--- config.mk ---
export PLATFORM = asap7
export DESIGN_NAME = sseg_mux_drv
export DESIGN_NICKNAME = d
export VERILOG_FILES = /design/src/rtl/sseg_pkg.sv /design/src/rtl/sseg_decoder.sv /design/src/rtl/sseg_mux_drv.sv
export SDC_FILE = /design/constraint.sdc
export NUM_CORES = 1
export LEC_CHECK = 0
export BUFFER_PORTS_ARGS = -buffer_cell BUFx2_ASAP7_75t_R
export CORE_MARGIN = 1
export CORE_UTILIZATION = 60
export CORNER = WC
export CTS_BUF_LIST = BUFx16f_ASAP7_75t_R
export DETAILED_ROUTE_END_ITERATION = 16
export GPL_TIMING_DRIVEN = 0
export PLACE_DENSITY = 0.81
export SLEW_MARGIN = 5
export SYNTH_ARGS = -nofsm -noshare
export SYNTH_HDL_FRONTEND = slang
export SYNTH_HIERARCHICAL = 1
export SYNTH_MINIMUM_KEEP_SIZE = 0
export SYNTH_SLANG_ARGS = --single-unit
--- constraint.sdc ---
# times in ps, capacitances in fF
create_clock -name clk -period 540 [get_ports clk]
set_input_delay 108 -clock clk [delete_from_list [all_inputs] [get_ports clk]]
set_output_delay 108 -clock clk [all_outputs]
set_load 1 [all_outputs]
--- src/rtl/sseg_pkg.sv ---
`default_nettype none
// ============================================================================
//  Module      : sseg_pkg
//  Description : Shared types and constants for the multiplexed 7-segment
//                driver. Symbol codes, active-low segment patterns (g..a)
//                and the scan-state encoding.
//  Revision    : 1.0  initial release
// ============================================================================
package sseg_pkg;

    // Width of one symbol code. The top-level SYM_W parameter must match it.
    localparam int unsigned SYM_BITS = 5;

    // SYM_D_HEX is the hex digit 'd'; SYM_D is the drive-gear letter. Both
    // render identically but are kept apart so status logic can name intent.
    typedef enum logic [SYM_BITS-1:0] {
        SYM_0     = 5'd0,
        SYM_1     = 5'd1,
        SYM_2     = 5'd2,
        SYM_3     = 5'd3,
        SYM_4     = 5'd4,
        SYM_5     = 5'd5,
        SYM_6     = 5'd6,
        SYM_7     = 5'd7,
        SYM_8     = 5'd8,
        SYM_9     = 5'd9,
        SYM_A     = 5'd10,
        SYM_B     = 5'd11,
        SYM_C     = 5'd12,
        SYM_D_HEX = 5'd13,
        SYM_E     = 5'd14,
        SYM_F     = 5'd15,
        SYM_D     = 5'd16,
        SYM_N     = 5'd17,
        SYM_R     = 5'd18,
        SYM_P     = 5'd19,
        SYM_DASH  = 5'd20,
        SYM_BLANK = 5'd31
    } sym_t;

    // Active-low segment patterns, bit 6 = g ... bit 0 = a.
    localparam logic [6:0] SEG_D     = 7'b0100001;
    localparam logic [6:0] SEG_N     = 7'b0101011;
    localparam logic [6:0] SEG_R     = 7'b0101111;
    localparam logic [6:0] SEG_P     = 7'b0001100;
    localparam logic [6:0] SEG_DASH  = 7'b0111111;
    localparam logic [6:0] SEG_BLANK = 7'b1111111;

    typedef enum logic [0:0] {
        ST_BLANK = 1'b0,
        ST_DRIVE = 1'b1
    } scan_state_t;

endpackage : sseg_pkg
`default_nettype wire

--- src/rtl/sseg_decoder.sv ---
`default_nettype none
// ============================================================================
//  Module      : sseg_decoder
//  Description : Combinational symbol -> active-low 7-segment pattern.
//                Unknown / unused codes render blank.
//  Ports       : i_sym  symbol code
//                o_seg  segments g..a, active-low
//  Revision    : 1.0  initial release
// ============================================================================
module sseg_decoder
    import sseg_pkg::*;
(
    input  sym_t       i_sym,
    output logic [6:0] o_seg
);

    always_comb begin
        o_seg = SEG_BLANK;
        case (i_sym)
            SYM_0:     o_seg = 7'b1000000;
            SYM_1:     o_seg = 7'b1111001;
            SYM_2:     o_seg = 7'b0100100;
            SYM_3:     o_seg = 7'b0110000;
            SYM_4:     o_seg = 7'b0011001;
            SYM_5:     o_seg = 7'b0010010;
            SYM_6:     o_seg = 7'b0000010;
            SYM_7:     o_seg = 7'b1111000;
            SYM_8:     o_seg = 7'b0000000;
            SYM_9:     o_seg = 7'b0010000;
            SYM_A:     o_seg = 7'b0001000;
            SYM_B:     o_seg = 7'b0000011;
            SYM_C:     o_seg = 7'b1000110;
            SYM_D_HEX: o_seg = SEG_D;
            SYM_E:     o_seg = 7'b0000110;
            SYM_F:     o_seg = 7'b0001110;
            SYM_D:     o_seg = SEG_D;
            SYM_N:     o_seg = SEG_N;
            SYM_R:     o_seg = SEG_R;
            SYM_P:     o_seg = SEG_P;
            SYM_DASH:  o_seg = SEG_DASH;
            default:   o_seg = SEG_BLANK;
        endcase
    end

endmodule : sseg_decoder
`default_nettype wire

--- src/rtl/sseg_mux_drv.sv ---
`default_nettype none
// ============================================================================
//  Module      : sseg_mux_drv
//  Description : Time-multiplexed 7-segment driver with a double-buffered
//                frame (valid/ready load, swap only at frame wrap),
//                anti-ghosting blank at the start of every digit slot and
//                per-digit blink.
//  Ports       : clk, rst_n        clock, asynchronous active-low reset
//                i_frame_valid     new frame offered
//                o_frame_ready     frame accepted when valid is also high
//                i_frame_sym       DIGITS symbols, digit 0 in the LSBs
//                i_frame_blink     per-digit blink enable
//                i_frame_dp        per-digit decimal point
//                o_an              anodes, active-low
//                o_char            segments g..a, active-low
//                o_dp              decimal point, active-low
//                o_frame_sync      high on the cycle whose edge swaps frames
//  Revision    : 1.0  initial release
// ============================================================================
module sseg_mux_drv
    import sseg_pkg::*;
#(
    parameter int unsigned DIGITS       = 4,
    parameter int unsigned CLK_HZ       = 100_000_000,
    parameter int unsigned REFRESH_HZ   = 1000,
    parameter int unsigned BLANK_CYCLES = 16,
    parameter int unsigned BLINK_HZ     = 2,
    parameter int unsigned SYM_W        = 5
)
(
    input  logic                    clk,
    input  logic                    rst_n,
    input  logic                    i_frame_valid,
    output logic                    o_frame_ready,
    input  logic [DIGITS*SYM_W-1:0] i_frame_sym,
    input  logic [DIGITS-1:0]       i_frame_blink,
    input  logic [DIGITS-1:0]       i_frame_dp,
    output logic [DIGITS-1:0]       o_an,
    output logic [6:0]              o_char,
    output logic                    o_dp,
    output logic                    o_frame_sync
);

    localparam int unsigned SLOT_DIV  = CLK_HZ / (REFRESH_HZ * DIGITS);
    localparam int unsigned BLINK_DIV = CLK_HZ / (2 * BLINK_HZ);
    localparam int unsigned SLOT_W    = (SLOT_DIV  > 1) ? $clog2(SLOT_DIV)  : 1;
    localparam int unsigned DIG_W     = (DIGITS    > 1) ? $clog2(DIGITS)    : 1;
    localparam int unsigned BLK_W     = (BLINK_DIV > 1) ? $clog2(BLINK_DIV) : 1;

    if (SLOT_DIV <= BLANK_CYCLES) begin : g_err_slot_div
        $error("sseg_mux_drv: SLOT_DIV must exceed BLANK_CYCLES");
    end
    if (DIGITS < 1 || DIGITS > 8) begin : g_err_digits
        $error("sseg_mux_drv: DIGITS must be 1..8");
    end
    if (SYM_W != SYM_BITS) begin : g_err_sym_w
        $error("sseg_mux_drv: SYM_W must match the package symbol width");
    end
    if (BLINK_DIV < 1) begin : g_err_blink_div
        $error("sseg_mux_drv: BLINK_DIV must be at least 1");
    end

    // ---------------- scan counters ----------------
    logic [SLOT_W-1:0] r_slot;
    logic [DIG_W-1:0]  r_digit;
    scan_state_t       r_state;
    logic              r_ready;

    logic              w_slot_last;
    logic              w_dig_last;
    logic              w_wrap;
    logic [SLOT_W-1:0] w_slot_nxt;
    logic [DIG_W-1:0]  w_digit_nxt;

    assign w_slot_last = (r_slot  == SLOT_W'(SLOT_DIV - 1));
    assign w_dig_last  = (r_digit == DIG_W'(DIGITS - 1));
    assign w_wrap      = w_slot_last && w_dig_last;
    assign w_slot_nxt  = w_slot_last ? '0 : r_slot + 1'b1;
    assign w_digit_nxt = !w_slot_last ? r_digit :
                         (w_dig_last ? '0 : r_digit + 1'b1);

    // ---------------- frame buffers ----------------
    sym_t              r_act_sym  [DIGITS];
    sym_t              r_pend_sym [DIGITS];
    logic [DIGITS-1:0] r_act_blink, r_pend_blink;
    logic [DIGITS-1:0] r_act_dp,    r_pend_dp;
    logic              r_pend_flag;
    logic              w_xfer;

    assign w_xfer = i_frame_valid && r_ready;

    // Non-blocking semantics make a transfer on the swap edge land in
    // pending while active takes the previous pending contents.
    always_ff @(posedge clk or negedge rst_n) begin
        if (!rst_n) begin
            for (int i = 0; i < DIGITS; i++) begin
                r_act_sym[i]  <= SYM_BLANK;
                r_pend_sym[i] <= SYM_BLANK;
            end
            r_act_blink  <= '0;
            r_pend_blink <= '0;
            r_act_dp     <= '0;
            r_pend_dp    <= '0;
            r_pend_flag  <= 1'b0;
        end else begin
            if (w_wrap && r_pend_flag) begin
                r_act_sym   <= r_pend_sym;
                r_act_blink <= r_pend_blink;
                r_act_dp    <= r_pend_dp;
            end
            if (w_xfer) begin
                for (int i = 0; i < DIGITS; i++) begin
                    r_pend_sym[i] <= sym_t'(i_frame_sym[i*SYM_W +: SYM_W]);
                end
                r_pend_blink <= i_frame_blink;
                r_pend_dp    <= i_frame_dp;
            end
            r_pend_flag <= w_xfer || (r_pend_flag && !w_wrap);
        end
    end

    // ---------------- blink phase ----------------
    logic [BLK_W-1:0] r_blink_cnt;
    logic             r_blink_hidden;

    always_ff @(posedge clk or negedge rst_n) begin
        if (!rst_n) begin
            r_blink_cnt    <= '0;
            r_blink_hidden <= 1'b0;
        end else if (r_blink_cnt == BLK_W'(BLINK_DIV - 1)) begin
            r_blink_cnt    <= '0;
            r_blink_hidden <= !r_blink_hidden;
        end else begin
            r_blink_cnt    <= r_blink_cnt + 1'b1;
        end
    end

    // ---------------- symbol mux and decode ----------------
    sym_t              w_sym;
    logic [6:0]        w_seg;
    logic [DIGITS-1:0] w_an;
    logic              w_hide;

    assign w_sym  = r_act_sym[r_digit];
    assign w_an   = ~(DIGITS'(1) << r_digit);
    assign w_hide = r_act_blink[r_digit] && r_blink_hidden;

    sseg_decoder u_decoder (
        .i_sym (w_sym),
        .o_seg (w_seg)
    );

    // ---------------- scan FSM with registered outputs ----------------
    logic [DIGITS-1:0] r_an;
    logic [6:0]        r_char;
    logic              r_dp;
    logic              r_frame_sync;

    always_ff @(posedge clk or negedge rst_n) begin
        if (!rst_n) begin
            r_slot       <= '0;
            r_digit      <= '0;
            r_state      <= (BLANK_CYCLES > 0) ? ST_BLANK : ST_DRIVE;
            r_ready      <= 1'b0;
            r_an         <= '1;
            r_char       <= SEG_BLANK;
            r_dp         <= 1'b1;
            r_frame_sync <= 1'b0;
        end else begin
            r_ready <= 1'b1;
            r_slot  <= w_slot_nxt;
            r_digit <= w_digit_nxt;
            r_state <= (w_slot_nxt < SLOT_W'(BLANK_CYCLES)) ? ST_BLANK : ST_DRIVE;
            // Flag the cycle whose closing edge performs the frame swap.
            r_frame_sync <= (w_slot_nxt  == SLOT_W'(SLOT_DIV - 1)) &&
                            (w_digit_nxt == DIG_W'(DIGITS - 1));
            case (r_state)
                ST_DRIVE: begin
                    r_an <= w_an;
                    if (w_hide) begin
                        r_char <= SEG_BLANK;
                        r_dp   <= 1'b1;
                    end else begin
                        r_char <= w_seg;
                        r_dp   <= !r_act_dp[r_digit];
                    end
                end
                default: begin
                    r_an   <= '1;
                    r_char <= SEG_BLANK;
                    r_dp   <= 1'b1;
                end
            endcase
        end
    end

    assign o_frame_ready = r_ready;
    assign o_an          = r_an;
    assign o_char        = r_char;
    assign o_dp          = r_dp;
    assign o_frame_sync  = r_frame_sync;

endmodule : sseg_mux_drv
`default_nettype wire

--- asap7_excerpts/config.mk ---
# Excerpt of asap7/config.mk
# A value set with ?= is a default, which the design's own settings replace.
export DONT_USE_CELLS          = *x1p*_ASAP7* *xp*_ASAP7*
export DONT_USE_CELLS          += SDF* ICG*
export IO_PLACER_H             ?= M4
export IO_PLACER_V             ?= M5
export PLACE_DENSITY ?= 0.60
export MIN_ROUTING_LAYER       ?= M2
export MIN_CLK_ROUTING_LAYER   ?= M4
export MAX_ROUTING_LAYER       ?= M7
--- asap7_excerpts/tech.lef ---
# Excerpt of asap7/lef/asap7_tech_1x_201209.lef
LAYER M1
  TYPE ROUTING ;
  DIRECTION VERTICAL ;
  PITCH 0.036 ;
  WIDTH 0.018 ;
END M1
LAYER M2
  TYPE ROUTING ;
  DIRECTION HORIZONTAL ;
  WIDTH 0.018 ;
  PITCH 0.045 0.036 ;
END M2
LAYER M3
  TYPE ROUTING ;
  DIRECTION VERTICAL ;
  PITCH 0.036 ;
  WIDTH 0.018 ;
END M3
LAYER M4
  TYPE ROUTING ;
  DIRECTION HORIZONTAL ;
  PITCH 0.048 ;
  WIDTH 0.024 ;
END M4
LAYER M5
  TYPE ROUTING ;
  DIRECTION VERTICAL ;
  PITCH 0.048 ;
  WIDTH 0.024 ;
END M5
LAYER M6
  TYPE ROUTING ;
  DIRECTION HORIZONTAL ;
  PITCH 0.064 ;
  WIDTH 0.032 ;
END M6
LAYER M7
  TYPE ROUTING ;
  DIRECTION VERTICAL ;
  PITCH 0.064 ;
  WIDTH 0.032 ;
  TYPE ROUTING ;
  DIRECTION VERTICAL ;
END M7
# Excerpt of asap7/lef/asap7sc7p5t_28_R_1x_220121a.lef
SITE asap7sc7p5t
  CLASS CORE ;
  SIZE 0.054 BY 0.270 ;
END asap7sc7p5t
--- asap7_excerpts/setRC.tcl ---
# Excerpt of asap7/setRC.tcl
# Resistance in kohm and capacitance in fF, per um of wire. Final timing uses extracted values instead.
set_layer_rc -layer M2 -resistance 4.62311E-02 -capacitance 1.84542E-01
set_layer_rc -layer M3 -resistance 3.63251E-02 -capacitance 1.53955E-01
set_layer_rc -layer M4 -resistance 2.03083E-02 -capacitance 1.89434E-01
set_layer_rc -layer M5 -resistance 1.93005E-02 -capacitance 1.71593E-01
set_layer_rc -layer M6 -resistance 1.18619E-02 -capacitance 1.76146E-01
set_layer_rc -layer M7 -resistance 1.25311E-02 -capacitance 1.47030E-01
set_wire_rc -signal -resistance 3.23151E-02 -capacitance 1.73323E-01
set_wire_rc -clock -resistance 5.13971E-02 -capacitance 1.44549E-01
--- asap7_excerpts/cells.lib ---
/* Parts of the Liberty data used for synthesis and timing (excerpt, values as in the source).
   Cells: for some kinds of gate, the type with the most total area after synthesis of run 1. It
   also covers part of the worst setup path after synthesis of run 1. Delay tables are given for
   some arcs of that path, cut to the rows and columns near its slews and loads. Of an arc's
   conditions, only those that set its delay on the path are kept. Units and nominal conditions, the
   same in each file, are given once. Other cells, attributes and tables are omitted. */
/* asap7/lib/NLDM/asap7sc7p5t_AO_RVT_SS_nldm_211120.lib.gz */
library (asap7sc7p5t_AO_RVT_SS_nldm_211120) {
  delay_model : table_lookup;
  capacitive_load_unit (1,ff);
  leakage_power_unit : "1pW";
  time_unit : "1ps";
  voltage_unit : "1V";
  nom_temperature : 100;
  nom_voltage : 0.63;
  operating_conditions (PVT_0P63V_100C) {
    process : 1;
    temperature : 100;
    voltage : 0.63;
  }
  cell (AO21x1_ASAP7_75t_R) {
    area : 0.08748;
    leakage_power () {
      value : 1595.57;
    }
    pin (Y) {
      direction : output;
      function : "(A1 * A2) + (B)";
    }
    pin (A1) {
      direction : input;
      capacitance : 0.514506;
    }
    pin (A2) {
      direction : input;
      capacitance : 0.528252;
    }
    pin (B) {
      direction : input;
      capacitance : 0.529141;
    }
  }
}
/* asap7/lib/NLDM/asap7sc7p5t_INVBUF_RVT_SS_nldm_220122.lib.gz */
library (asap7sc7p5t_INVBUF_RVT_SS_nldm_211120) {
  lu_table_template (delay_template_7x7_x1) {
    variable_1 : input_net_transition;
    variable_2 : total_output_net_capacitance;
  }
  cell (BUFx3_ASAP7_75t_R) {
    area : 0.08748;
    pin (Y) {
      direction : output;
      function : "A";
      timing () {
        related_pin : "A";
        timing_sense : positive_unate;
        timing_type : combinational;
        cell_fall (delay_template_7x7_x1) {
          index_1 ("20, 40");
          index_2 ("5.76, 11.52");
          values ( \
            "39.1304, 49.1311", \
            "46.0787, 56.0753" \
          );
        }
      }
    }
    pin (A) {
      direction : input;
      capacitance : 0.587707;
    }
  }
}
/* asap7/lib/NLDM/asap7sc7p5t_SEQ_RVT_SS_nldm_220123.lib */
library (asap7sc7p5t_SEQ_RVT_SS_nldm_220123) {
  lu_table_template (delay_template_7x7) {
    variable_1 : input_net_transition;
    variable_2 : total_output_net_capacitance;
  }
  cell (DFFASRHQNx1_ASAP7_75t_R) {
    area : 0.37908;
    leakage_power () {
      value : 4004.39;
    }
    pin (QN) {
      direction : output;
      function : "IQN";
      timing () {
        related_pin : "CLK";
        timing_sense : non_unate;
        timing_type : rising_edge;
        cell_fall (delay_template_7x7) {
          index_1 ("5, 10");
          index_2 ("2.88, 5.76");
          values ( \
            "103.894, 124.444", \
            "105.75, 126.286" \
          );
        }
      }
    }
    pin (CLK) {
      direction : input;
      capacitance : 0.433982;
    }
    pin (D) {
      direction : input;
      capacitance : 0.527811;
    }
    pin (RESETN) {
      direction : input;
      capacitance : 0.704025;
    }
    pin (SETN) {
      direction : input;
      capacitance : 1.02641;
    }
    ff (IQN,IQNN) {
      clear : "!SETN";
      clocked_on : "CLK";
      next_state : "!D";
      preset : "!RESETN";
    }
  }
}
/* asap7/lib/NLDM/asap7sc7p5t_SIMPLE_RVT_SS_nldm_211120.lib.gz */
library (asap7sc7p5t_SIMPLE_RVT_SS_nldm_211120) {
  lu_table_template (delay_template_7x7_x1) {
    variable_1 : input_net_transition;
    variable_2 : total_output_net_capacitance;
  }
  cell (AND2x2_ASAP7_75t_R) {
    area : 0.08748;
    leakage_power () {
      value : 2258.46;
    }
    pin (Y) {
      direction : output;
      function : "(A * B)";
    }
    pin (A) {
      direction : input;
      capacitance : 0.447496;
    }
    pin (B) {
      direction : input;
      capacitance : 0.490388;
    }
  }
  cell (NOR2x1_ASAP7_75t_R) {
    area : 0.08748;
    leakage_power () {
      value : 1352.53;
    }
    pin (Y) {
      direction : output;
      function : "(!A * !B)";
    }
    pin (A) {
      direction : input;
      capacitance : 0.940205;
    }
    pin (B) {
      direction : input;
      capacitance : 0.955654;
    }
  }
  cell (OR2x2_ASAP7_75t_R) {
    area : 0.08748;
    leakage_power () {
      value : 1874.86;
    }
    pin (Y) {
      direction : output;
      function : "(A) + (B)";
      timing () {
        related_pin : "B";
        timing_sense : positive_unate;
        timing_type : combinational;
        cell_fall (delay_template_7x7_x1) {
          index_1 ("20, 40, 80");
          index_2 ("1.44, 2.88, 5.76");
          values ( \
            "38.7949, 44.0292, 52.6406", \
            "45.0362, 50.2291, 58.7949", \
            "54.9314, 60.3567, 69.2034" \
          );
        }
      }
    }
    pin (A) {
      direction : input;
      capacitance : 0.473034;
    }
    pin (B) {
      direction : input;
      capacitance : 0.486821;
    }
  }
  cell (OR4x1_ASAP7_75t_R) {
    area : 0.10206;
    pin (Y) {
      direction : output;
      function : "(A) + (B) + (C) + (D)";
      timing () {
        related_pin : "C";
        timing_sense : positive_unate;
        timing_type : combinational;
        cell_fall (delay_template_7x7_x1) {
          index_1 ("40, 80");
          index_2 ("0.72, 1.44, 2.88");
          values ( \
            "62.1578, 68.4598, 78.5703", \
            "68.5641, 74.97, 85.1382" \
          );
        }
      }
      timing () {
        related_pin : "D";
        timing_sense : positive_unate;
        timing_type : combinational;
        cell_fall (delay_template_7x7_x1) {
          index_1 ("10, 20, 40, 80");
          index_2 ("1.44, 2.88");
          values ( \
            "64.2198, 74.318", \
            "66.0229, 76.118", \
            "69.2171, 79.3043", \
            "74.7798, 84.9038" \
          );
        }
      }
    }
    pin (A) {
      direction : input;
      capacitance : 0.553988;
    }
    pin (B) {
      direction : input;
      capacitance : 0.50988;
    }
    pin (C) {
      direction : input;
      capacitance : 0.505853;
    }
    pin (D) {
      direction : input;
      capacitance : 0.524946;
    }
  }
  cell (XOR2x2_ASAP7_75t_R) {
    area : 0.16038;
    pin (Y) {
      direction : output;
      function : "(A * !B) + (!A * B)";
      timing () {
        related_pin : "B";
        timing_sense : negative_unate;
        timing_type : combinational;
        when : "A";
        cell_rise (delay_template_7x7_x1) {
          index_1 ("10, 20");
          index_2 ("1.44, 2.88");
          values ( \
            "49.7618, 55.7399", \
            "53.2917, 59.2748" \
          );
        }
      }
    }
    pin (A) {
      direction : input;
      capacitance : 0.847255;
    }
    pin (B) {
      direction : input;
      capacitance : 0.901156;
    }
  }
}
### Word-level counts from Yosys, hierarchy flattened

Memory sizes are Yosys's and may differ from the RTL's.
Cells that the tools add are included.

* bitwise operators: 2
* reductions and logical operators: 10
* multiplexer cells: 17
* shifts and indexed selects: 1
* order comparisons: 3
* eq/ne operators: 5
* add/subtract/negate cells: 3

Operators with widths (count)
* $eq A15 B15 Y1 const B: 2
* $add A25 B1 Y25 const B: 1
* $eq A25 B25 Y1 const B: 1
* $mux W25: 1
* $add A15 B1 Y15 const B: 1
* $lt A15 B5 Y1 const B: 1
* $mux W15: 1
* $mux W7: 2
* $bmux W5 S2: 1
* $mux W5: 2
* $logic_and A1 B1 Y1: 6
* $mux W1: 5
* $bmux W1 S2: 2
* $eq A2 B2 Y1 const B: 2
* $mux W2: 2
* $mux W4: 1
* $not A4 Y4: 1
* $shl A1 B2 Y4 const A: 1
* $ge A3 B3 Y1 const B: 1
* $logic_not A1 Y1: 3
* $lt A2 B3 Y1 const B: 1
* $not A2 Y3: 1
* $add A2 B1 Y2 const B: 1
* $logic_or A1 B1 Y1: 1

* memories: 1
* output and inout bits: 14
* input port bits: 31
* ROM bits: 224
* register bits after elaboration: 115
* word-level logic and storage cells: 65

Memories
* (name not given): words 32, bits a word 7, read ports 1, clocked after memory_dff 0, wr ports 0, line sseg_decoder.sv:19 `case (i_sym)`

### Depth between registers and ports, before layout

Gate-level depths: netlist of run 1.
An unclocked memory read counts as a cell.

* word-level depth: 7
* mapped depth: 11
* depth with buffers taken out: 8

### By module

The synthesis of run 1 kept the hierarchy.

Modules (own cells, without submodules)
* sseg_mux_drv: cells each 472, area an instance 77.259 um^2, seq. area each 43.594 um^2, times used 1
* sseg_decoder: cells each 46, area an instance 4.782 um^2, seq. area each 0.000 um^2, times used 1

### Least setup slack after synthesis of run 1

OpenSTA, ideal clock, no wires.

* kind: reg-to-reg
* from: register r_blink_cnt[0]
* to: register r_blink_cnt[15]
* arrival time: 477.6 ps
* clock period less this slack: 512.0 ps
* setup slack: 28.0 ps
* cell stages (with the launch flop): 7
* path through: DFFASRHQNx1 -> OR5x1 -> OR4x1 -> BUFx3 -> OR4x1 -> OR2x2 -> XOR2x2

* cells in the longest elaborated chain, start to end: 2
* elaborated cells between the ends (all ways): 3
* classes of those cells: 1 x add/sub; 1 x eq/ne; 1 x mux

Ends and longest elaborated chain
* from (decl): line sseg_mux_drv.sv:123 `logic [BLK_W-1:0] r_blink_cnt;`
* from (signal assigned): line sseg_mux_drv.sv:134 `r_blink_cnt <= r_blink_cnt + 1'b1;`
* $add A25 B1 Y25 / $eq A25 B25 Y1 (equally long branches): line sseg_mux_drv.sv:134, sseg_mux_drv.sv:130
* $mux W25 (*): line sseg_mux_drv.sv:130 `end else if (r_blink_cnt == BLK_W'(BLINK_DIV - 1)) begin`

Every way passes the cells marked *; elsewhere a longest branch is shown, timed or not.
A chain may end at the register's enable or synchronous reset.

### Final worst setup path of run 1

* from: register r_digit[1]
* to: register r_char[6] (netlist: o_char[6])

* cells in the longest elaborated chain, start to end: 7
* elaborated cells between the ends (all ways): 10
* classes of those cells: 7 x mux; 1 x bitwise; 1 x reduce/logical; 1 x memory

Ends and longest elaborated chain
* from (decl): line sseg_mux_drv.sv:65 `logic [DIG_W-1:0] r_digit;`
* from (signal assigned): line sseg_mux_drv.sv:172 `r_digit <= w_digit_nxt;`
* $not A2 Y3 (not written as such): line sseg_mux_drv.sv:144 `assign w_sym = r_act_sym[r_digit];`
* $bmux W5 S2: line sseg_mux_drv.sv:144
* $mux W5 (not written as such) (2 in series): line sseg_mux_drv.sv:144
* via w_sym[2]: line sseg_mux_drv.sv:139 `sym_t w_sym;`
* $mem_v2 Z32 W7
* via w_seg[6]: line sseg_mux_drv.sv:140 `logic [6:0] w_seg;`
* $mux W7: line sseg_mux_drv.sv:180 `if (w_hide) begin`
* $mux W7: line sseg_mux_drv.sv:177 `case (r_state)`
* to (signal assigned): line sseg_mux_drv.sv:184 `r_char <= w_seg;`
* to (decl): line sseg_mux_drv.sv:155 `logic [6:0] r_char;`

The timed path passes the listed nets, and every way through them passes these cells. The select of a mux whose other input is x is not followed.

### The excerpt's cells in the synthesized netlist of run 1

Cells by type
* DFFASRHQNx1: count 115, total area 43.594 um^2
* AO21x1: count 46, total area 4.024 um^2
* AND2x2: count 42, total area 3.674 um^2
* NOR2x1: count 32, total area 2.799 um^2
* OR2x2: count 30, total area 2.624 um^2
* XOR2x2: count 15, total area 2.406 um^2
* OR4x1: count 16, total area 1.633 um^2
* BUFx3: count 7, total area 0.612 um^2
* types not in the excerpt (33): count 215, total area 20.674 um^2
* all cells: count 518, total area 82.042 um^2

### Cell delays on the worst setup path before layout of run 1

OpenSTA, ideal clock, no wires.

* kind: reg-to-reg
* clock arrival at the launching flip-flop: 0.0 ps

Arc by arc
* DFFASRHQNx1: pins CLK->QN, edge in and out rise->fall, input slew 0.0 ps, fanout 5, output load 3.27 fF, arc delay 104.8 ps, output arrival 104.8 ps
* OR5x1: pins E->Y, edge in and out fall->fall, input slew 63.8 ps, fanout 6, output load 3.88 fF, arc delay 104.4 ps, output arrival 209.2 ps
* OR4x1: pins C->Y, edge in and out fall->fall, input slew 58.5 ps, fanout 1, output load 0.59 fF, arc delay 64.0 ps, output arrival 273.1 ps
* BUFx3: pins A->Y, edge in and out fall->fall, input slew 22.0 ps, fanout 10, output load 6.33 fF, arc delay 40.8 ps, output arrival 314.0 ps
* OR4x1: pins D->Y, edge in and out fall->fall, input slew 28.3 ps, fanout 3, output load 1.96 fF, arc delay 71.0 ps, output arrival 385.0 ps
* OR2x2: pins B->Y, edge in and out fall->fall, input slew 35.8 ps, fanout 2, output load 1.44 fF, arc delay 43.7 ps, output arrival 428.7 ps
* XOR2x2: pins B->Y, edge in and out fall->rise, input slew 18.4 ps, fanout 1, output load 0.53 fF, arc delay 49.0 ps, output arrival 477.7 ps

* arrival time: 477.7 ps
* data required time: 505.7 ps
* setup slack: 28.0 ps

==> qor.csv, run 1 <==
metric,value,unit
CP Class,reg2reg,
drt wl/cell,1.73,um
post-route cell area,101,um2
CP required,585,ps
placed cell area,93.6,um2
Util after Layout,0.744,
Max Fclk,1.91,GHz
Die Span Y,13.7,um
CORE AREA,135,um2
final WL,1390,um
Fillers,654,
CP max FO,10,
drt drc,0,
Worst path max stage delay,77,ps
critical path launch point type,flip-flop,
Setup Skew,8.70,ps
first-pass GRT wire length,2350,um
diode count,0,
"Slew Viols, Final",0,
relative slew slack,0.559,
share of cells above drive strength 1,0.323,
critical-path cell list,BUFx2 > BUFx6f > NAND2x1 > OA211x2 > AO21x1 > BUFx3 > OR2x2 > OR3x1 > INVx1 > AO221x2 > OR2x2,
Core Rows,43,
worst setup margin,15.3,ps
largest net degree at the start of global routing,43,
Final Hold Fails,0,
status,"complete, no violations",
Ys Warns,33,
Finished Layout Cells,805,
TritonCTS clock tree,done,
"Hold-fix buffers, CTS",0,
Post-synth ARST share,1.00,
DR WL M4,129,um
dominant cells by area after synthesis,"DFFASRHQNx1 53%, AO21x1 4.9%, AND2x2 4.5%, AOI21x1 4.0%, NOR2x1 3.4%",
CTS Buf Count,17,
total global routing overflow,0,
max-capacitance violation count,0,
via count,5328,
register area,43.6,um2
crit path DAT,570,ps
Die X,13.7,um
starting DRC count in detailed routing,122,
clock tree buffer depth,2,
Mapped Cells,518,
multi-input logic area,34.1,um2
RSZ-0062 raised after global routing,false,
initial core utilization,0.606,
num ports,45,
wire length on M3,748,um
DP Worst Slack,0.151,ps
M2 WL,469,um
worst-margin pin slew,141,ps
Avg Inst Size Synth,0.158,um2
die footprint,187,um2
Hold Crit Class,in2async,
clk root buf,BUFx16f,
"Slowest-stage cell, CP",DFFASRHQNx1,
Synth top area share,0.531,
Detailed Place HPWL,999,um
ys flop type,DFFASRHQNx1,
Placer Congestion,0.559,
H-tree depth,4,
Leak,1170,nW
Worst-Skew Late Latency,83,ps
vias in the first global route,5070,
register area share after synthesis,0.531,
gr usage total,0.0952,
via/cell ratio,6.62,
Layout area overhead,22.8,%
Synth Register Bits,115,
pwr dens,4330,nW/um2
final antenna-violating net count,0,
crit end category,flip-flop,
Port-buffer cells,44,
dpl cells,765,
Final Setup Violations,0,
Clock Sinks,115,
final net count,737,
clock-pin slew of the registers on the worst-case setup and hold paths,15,ps
Worst VDD drop,2.46,mV
drt first pass iters,3,
mapped cell area,82.0,um2
synth unique cells,41,
Final period util,0.972,
CP most frequent cell,OR2x2,
Tmin final,525,ps
"area leader, netlist",DFFASRHQNx1,
## cell usage after synthesis, types with 2 or more instances
cell type,number
INVx2,2
AO21x1,46
OA21x2,6
BUFx2,17
BUFx3,7
INVx1,41
OR5x1,7
NAND2x1,19
DFFASRHQNx1,115
AOI21x1,28
OAI21x1,16
OR4x1,16
XNOR2x2,7
AND2x2,42
XOR2x2,15
NOR2x1,32
OA211x2,9
OR2x2,30
OR3x1,23
AND3x1,15
AO221x1,2
AOI22x1,4
## cell families after synthesis
family | Yosys count | share of synthesized area
buffers and inverters | 70 | 0.0522
and+or+nand+nor | 190 | 0.213
DFF | 115 | 0.531
AOI/OAI and AO/OA | 119 | 0.157
other | 1 | 0.000533
xor gates and xnor gates | 23 | 0.0451
## flip-flops by register name, summed over array words and instances (netlist names), 2 cells and up
signal / count
r_blink_cnt: 25
r_act_sym: 20
r_pend_sym: 20
r_slot: 15
o_char: 7
o_an: 4
r_act_blink: 4
r_act_dp: 4
r_pend_blink: 4
r_pend_dp: 4
r_digit: 2
## timing repair
item | 4_1_cts | 5_1_grt
gates cloned | 0 | 0
pin swaps | 0 | 1
endpoints found under the setup margin | 7 | 28
setup buffers | 1 | 7
gates resized for setup | 1 | 6
## critical path: cells and delay by family, from the launching register on
kind                   cells  cell delay, ps
buffers and inverters      4             154
and+or+nand+nor            4             132
AOI/OAI and AO/OA          3             122
DFF                        1              77
## routing by layer
layer / vias to the layer above / global-route usage / part of all wire
M1: 1999 / - / -
M2: 2960 / 0.204 / 0.34
M3: 323 / 0.198 / 0.54
M4: 46 / 0.0320 / 0.093
M5: 0 / 0.0343 / 0.030
M6: 0 / 0 / 0
M7: - / 0 / 0
## placed cells by master (no fill, tap or decap), types with 2 or more instances in the layout
master       instances
XNOR2x2              7
OR4x1               16
AO21x1              45
OA21x2               6
OR2x2               30
BUFx6f               3
AOI21x1             28
OAI21x1             16
TIEHIx1            116
AOI22x1              4
XOR2x2              15
BUFx2               66
BUFx3                8
OR3x1               23
AND2x2              42
INVx3                5
BUFx16f             18
AO221x1              2
NAND2x1             19
AND3x1              15
OR5x1                7
OA211x2              9
DFFASRHQNx1        115
INVx1               41
NOR2x1              32
INVx2               11
## final timing paths
check,from,endpoint,slack [ps],cells past startpoint
max,r_digit[1],o_char[6],15,11
min,rst_n,r_blink_cnt[8],33,1
max reg2reg,r_digit[1],o_char[6],15,11
min reg2reg,r_pend_sym[3],r_act_sym[3],82,1
max in group asynchronous,rst_n,r_pend_sym[0],357,2
min in group clk,i_frame_blink[1],r_pend_blink[1],57,2
## report_power, final
group,internal [W],switching [W]
logic,0.0000108,0.0000147
registers,0.000136,0.00000614
clock network,0.000174,0.0000933
total,0.000321,0.000114
## area by class of cell
cell class                      instances  area share
Buffer                                 27      0.0245
Clock buffer                           17      0.0541
Clock inverter                         15     0.00941
Inverter                               43      0.0193
Multi-Input combinational cell        332       0.339
Sequential cell                       115       0.433
Tap cell                               86      0.0249
Tie cell                              116      0.0504
Timing Repair Buffer                   54      0.0459
## per-stage QoR
step	power (W)	hold slack (ps)	setup TNS (ps)
2_1_floorplan	0.000159	65.2	0
3_3_place_gp	0.000168	86.1	-4923
3_5_place_dp	0.000170	86.2	0
4_1_cts	0.000438	36.8	0
5_1_grt	0.000447	36.5	0
6_report	0.000436	33.5	0
(Power assumes the default switching activity.)
==> run 2: changes to the inputs <==
clock period = 550 ps   (was 540 ps; I/O delays follow)
==> run 2 against run 1 <==
Global-route usage barely moved. Final area fell by 0.22%. Sequential power barely moved. Sequential cell count did not move. Sequential share of layout area rose by 0.094 points. Via count barely moved. Largest power group unchanged.
==> qor.csv, run 2 (synthesized netlist as in run 1, its figures left out) <==
metric,value,unit,change
initial core utilization,0.606,,unchanged
Max Fclk,1.88,GHz,-1.5%
diode count,0,,unchanged
CP Class,reg2reg,,
pwr dens,4260,nW/um2,-1.6%
drt wl/cell,1.73,um,+0.32%
Setup Skew,9.53,ps,+0.825 ps
R2R Setup Slk,18,ps,+2 ps
worst-margin pin slew,141,ps,-0.413 ps
Clock Sinks,115,,unchanged
Worst VDD drop,2.42,mV,-1.4%
via/cell ratio,6.63,,+0.15%
first-pass GRT wire length,2340,um,about the same
final net count,735,,-0.27%
Top Registers,"r_blink_cnt (25), r_act_sym (20), r_pend_sym (20)",,
clock tree buffer depth,2,,unchanged
clk root buf,BUFx16f,,
"Most flops, register",r_blink_cnt,,
Die Span Y,13.7,um,unchanged
num ports,45,,unchanged
Final Setup Violations,0,,unchanged
final antenna-violating net count,0,,unchanged
share of cells above drive strength 1,0.318,,-0.00468
max-capacitance violation count,0,,unchanged
TritonCTS clock tree,done,,
Worst path max stage delay,77,ps,about the same
Leak,1160,nW,-0.63%
Core Rows,43,,unchanged
end point of the critical path,o_char[2],,
"most common cell after layout, fill and taps aside",TIEHIx1,,
total global routing overflow,0,,unchanged
gr usage total,0.0951,,about the same
Die X,13.7,um,unchanged
CP top delay family,compound AO/OA/AOI/OAI gates,,
clock-pin slew of the registers on the worst-case setup and hold paths,15,ps,about the same
post-route cell area,101,um2,-0.22%
"Slowest-stage cell, CP",DFFASRHQNx1,,
via count,5323,,-0.094%
Setup TNS,0,ps,unchanged
Reg2Reg Depth,10,,-1
CP max FO,10,,unchanged
Detailed Place HPWL,999,um,unchanged
Layout area overhead,22.5,%,
worst hold margin,35.8,ps,+2.36 ps
crit end category,flip-flop,,
critical path launch point type,flip-flop,,
H-tree depth,4,,unchanged
CP bufs+invs,3,,-1
placed cell area,93.6,um2,unchanged
R2R Path End,o_char[2],,
r2r startpoint,r_digit[1],,
starting DRC count in detailed routing,117,,-4.1%
die footprint,187,um2,unchanged
vias in the first global route,5068,,-0.039%
RSZ-0062 raised after global routing,false,,
Pwr Total,0.000428,W,-1.9%
relative slew slack,0.561,,+0.00129
drt first pass iters,3,,unchanged
Worst-Skew Late Latency,84,ps,about the same
CP required,595,ps,+10 ps
Placer Congestion,0.559,,unchanged
CP most frequent cell,AO21x1,,
Final period util,0.968,,-0.00355
drt drc,0,,unchanged
Worst Setup SP,r_digit[1],,
critical-path cell list,BUFx2 > BUFx4f > NAND2x1 > OA211x2 > AO21x1 > BUFx3 > OA21x2 > AO21x1 > AOI22x1 > OR2x2,,
max reg flops,25,,unchanged
status,"complete, no violations",,
largest net degree at the start of global routing,43,,unchanged
Tmin final,532,ps,+7.77 ps
"Slew Viols, Final",0,,unchanged
Port-buffer cells,44,,unchanged
crit path DAT,578,ps,+8 ps
Final Hold Fails,0,,unchanged
CTS Buf Count,17,,unchanged
CORE AREA,135,um2,unchanged
cell count along the critical path,10,,-1
most frequent cells in the layout,"116 x TIEHIx1, 115 x DFFASRHQNx1, 65 x BUFx2",,
Util after Layout,0.742,,-0.00162
final WL,1390,um,about the same
Hold Crit Class,in2async,,
run 2: timing repair:
item                                    in CTS  in global routing
hold buffers                                 0                  0
setup buffers                                0                  6
resized for setup                            0                  3
endpoints found under the setup margin       0                 17
run 2: layout make-up:
cell class / count / area, um2
buffer: 27 / 2.42
tie: 116 / 5.07
multi-input combinational: 332 / 34.1
timing repair buffer: 52 / 4.48
inverter: 43 / 1.92
clock buffer: 17 / 5.45
sequential: 115 / 43.6
tap: 86 / 2.51
clock inverter: 15 / 0.948
fill: 654 / 34.9
run 2: metal layers:
metal  track usage  wire [um]
M7               0          0
M6               0          0
M5          0.0343         42
M4          0.0320        130
M3           0.199        749
M2           0.203        468
run 2: stage by stage:
stage | setup slack [ps] | std cells
after detailed placement | 10.2 | 765
final | 17.6 | 803
after global placement | -92.3 | 763
after global routing | 2.22 | 803
after CTS | 0.987 | 797
after floorplan | 38.0 | 633
run 2: worst min path at each step:
stage,start,end,cells past startpoint
5_1_grt,rst_n,r_blink_cnt[3],1
2_1_floorplan,rst_n,o_an[0],0
6_report,rst_n,r_blink_cnt[8],1
3_5_place_dp,r_pend_sym[6],r_act_sym[6],1
4_1_cts,rst_n,r_slot[11],1
3_3_place_gp,r_pend_sym[6],r_act_sym[6],1
run 2: worst register-to-register path, stage delays in order, from the launching register on:
cell and delay [ps]:
DFFASRHQNx1 77, BUFx2 50, BUFx4f 52, NAND2x1 16
OA211x2 53, AO21x1 60, BUFx3 54, OA21x2 40
AO21x1 37, AOI22x1 21, OR2x2 34
run 2: power by group:
part	switching, W	internal [W]	total (W)	leakage (nW)
sequential	0.00000604	0.000133	0.000139	239
combinational	0.0000145	0.0000106	0.0000258	789
clock	0.0000914	0.000171	0.000262	133
total	0.000112	0.000315	0.000428	1160
==> run 3: changes to the inputs <==
CELL_PAD_IN_SITES_DETAIL_PLACEMENT = 0   (was not set)
CELL_PAD_IN_SITES_GLOBAL_PLACEMENT = 1   (was not set)
CORE_UTILIZATION = 50   (was 60)
PLACE_DENSITY = not set   (was 0.81)
PLACE_DENSITY_LB_ADDON = 0.1   (was not set)
==> run 3 against run 2 <==
Sequential cell count unchanged. Final cell count up 0.87%. First-iteration DRC count up 38%. Register-to-register slack worse by 7 ps. Non-clock buffer count down 1. Sequential power about the same. Combinational power about the same. Setup slack worse by 7.0 ps. Critical path type unchanged. Largest power group unchanged.
==> qor.csv, run 3 (synthesized netlist as in run 1, its figures left out) <==
metric,value,unit,change
status,"complete, no violations",,
Port-buffer cells,44,,unchanged
Clk pwr share,0.614,,about the same
first-pass GRT wire length,2310,um,-1.3%
CORE AREA,162,um2,+19%
clock tree buffer depth,2,,unchanged
max-capacitance violation count,0,,unchanged
"Slew Viols, Final",0,,unchanged
crit end category,flip-flop,,
initial core utilization,0.507,,-0.0985
Leak,1160,nW,+0.11%
final net count,734,,-0.14%
clk root buf,BUFx16f,,
Detailed Place HPWL,990,um,-0.86%
max reg flops,25,,unchanged
diode count,0,,unchanged
sequential share of power,0.325,,about the same
worst hold margin,29.8,ps,-6.00 ps
num ports,45,,unchanged
share of cells above drive strength 1,0.318,,+0.000444
Int Pwr,0.000315,W,+0.17%
most frequent cells in the layout,"116 x TIEHIx1, 115 x DFFASRHQNx1, 64 x BUFx2",,
Setup Skew,8.31,ps,-1.22 ps
Tmin final,539,ps,+6.99 ps
gr usage total,0.0837,,-0.0115
largest net degree at the start of global routing,47,,+9.3%
CP max FO,10,,unchanged
Worst-Skew Late Latency,83,ps,about the same
"Most flops, register",r_blink_cnt,,
Die X,14.8,um,+8.2%
Die Span Y,14.8,um,+8.2%
Placer Congestion,0.563,,+0.79%
post-route cell area,101,um2,+0.28%
drt drc,0,,unchanged
pwr dens,4250,nW/um2,-0.10%
final antenna-violating net count,0,,unchanged
Reg2Reg Depth,6,,-4
drt first pass iters,4,,+1
Finished Layout Cells,810,,+0.87%
final WL,1370,um,-1.5%
"Hold-fix buffers, CTS",0,,unchanged
Final Hold Fails,0,,unchanged
Hold Crit Class,in2async,,
H-tree depth,4,,unchanged
die footprint,219,um2,+17%
total global routing overflow,0,,unchanged
worst-margin pin slew,139,ps,-1.72 ps
Top Registers,"r_blink_cnt (25), r_act_sym (20), r_pend_sym (20)",,
Core Rows,47,,+9.3%
Final period util,0.981,,+0.0127
Net Switching,0.000112,W,+0.20%
Sw Share,0.262,,about the same
Worst VDD drop,2.44,mV,+0.97%
CP Class,reg2reg,,
via count,5124,,-3.7%
relative slew slack,0.566,,+0.00537
clock-pin slew of the registers on the worst-case setup and hold paths,15,ps,about the same
Final Setup Violations,0,,unchanged
starting DRC count in detailed routing,161,,+38%
TritonCTS clock tree,done,,
drt wl/cell,1.69,um,-2.4%
CP required,594,ps,about the same
Setup TNS,0,ps,unchanged
crit path DAT,583,ps,+6 ps
CTS Buf Count,17,,unchanged
placed cell area,94.0,um2,+0.37%
worst setup margin,10.6,ps,-6.99 ps
DP Worst Slack,5.98,ps,-4.17 ps
RSZ-0062 raised after global routing,false,,
critical path launch point type,flip-flop,,
via/cell ratio,6.33,,-4.6%
Clock Sinks,115,,unchanged
"most common cell after layout, fill and taps aside",TIEHIx1,,
vias in the first global route,4972,,-1.9%
Max Fclk,1.85,GHz,-1.3%
Layout area overhead,22.9,%,
combinational share of power,0.060,,about the same
dpl cells,773,,+1.0%
==> run 3: changes by cell type in the layout (fill, tap and decap cells not counted), sizes merged <==
cell  previous run  this run
BUF             96        95
==> run 3: worst max-delay path, cell delays in order, from the launching register on <==
cell and delay, ps:
DFFASRHQNx1 114, OR5x1 109, OR4x1 66, BUFx3 42, OR4x1 74, OR2x2 45, XOR2x2 50
==> run 3: layout make-up <==
class	count	area, um2
Clock inverter	15	0.977
Tie cell	116	5.07
Tap cell	94	2.74
Buffer	27	2.39
Inverter	43	1.91
Sequential cell	115	43.6
Fill cell	873	60.9
Clock buffer	17	5.45
Multi-Input combinational cell	332	34.1
Timing Repair Buffer	51	4.52
==> run 3: per-stage QoR <==
step	utilization	total power (W)
after floorplan	-	0.000156
after global placement	0.575	0.000165
after detailed placement	0.581	0.000167
after CTS	0.621	0.000432
after global routing	0.623	0.000442
final	0.623	0.000429
==> run 3: power by group through the flow <==
stage / Combinational, W / Clock (W) / Sequential (W)
final: 0.0000259 / 0.000263 / 0.000139
after CTS: 0.0000259 / 0.000267 / 0.000139
after global routing: 0.0000278 / 0.000275 / 0.000140
after floorplan: 0.0000156 / 0 / 0.000141
after global placement: 0.0000237 / 0 / 0.000142
after detailed placement: 0.0000258 / 0 / 0.000141
==> run 3: layer usage <==
metal,global-route usage,vias up,wire [um]
M7,0,-,0
M6,0,0,0
M5,0.0247,0,38
M4,0.0320,47,99
M3,0.166,213,695
M2,0.190,2871,536
M1,-,1993,-
==> run 3: path summary, 6_finish.rpt <==
check | from | end | slack, ps
worst min-delay path | rst_n | r_blink_cnt[8] | 30
worst min register to register | r_pend_blink[0] | r_act_blink[0] | 84
worst max register to register | r_blink_cnt[0] | r_blink_cnt[15] | 11
max in group asynchronous | rst_n | r_act_sym[14] | 374
min in group clk | i_frame_blink[2] | r_pend_blink[2] | 59
worst max-delay path | r_blink_cnt[0] | r_blink_cnt[15] | 11
==> run 3: timing repair <==
| action | 4_1_cts | 5_1_grt |
|---|---|---|
| setup buffers | 0 | 5 |
| setup endpoints to repair | 0 | 16 |
| resized for setup | 0 | 2 |
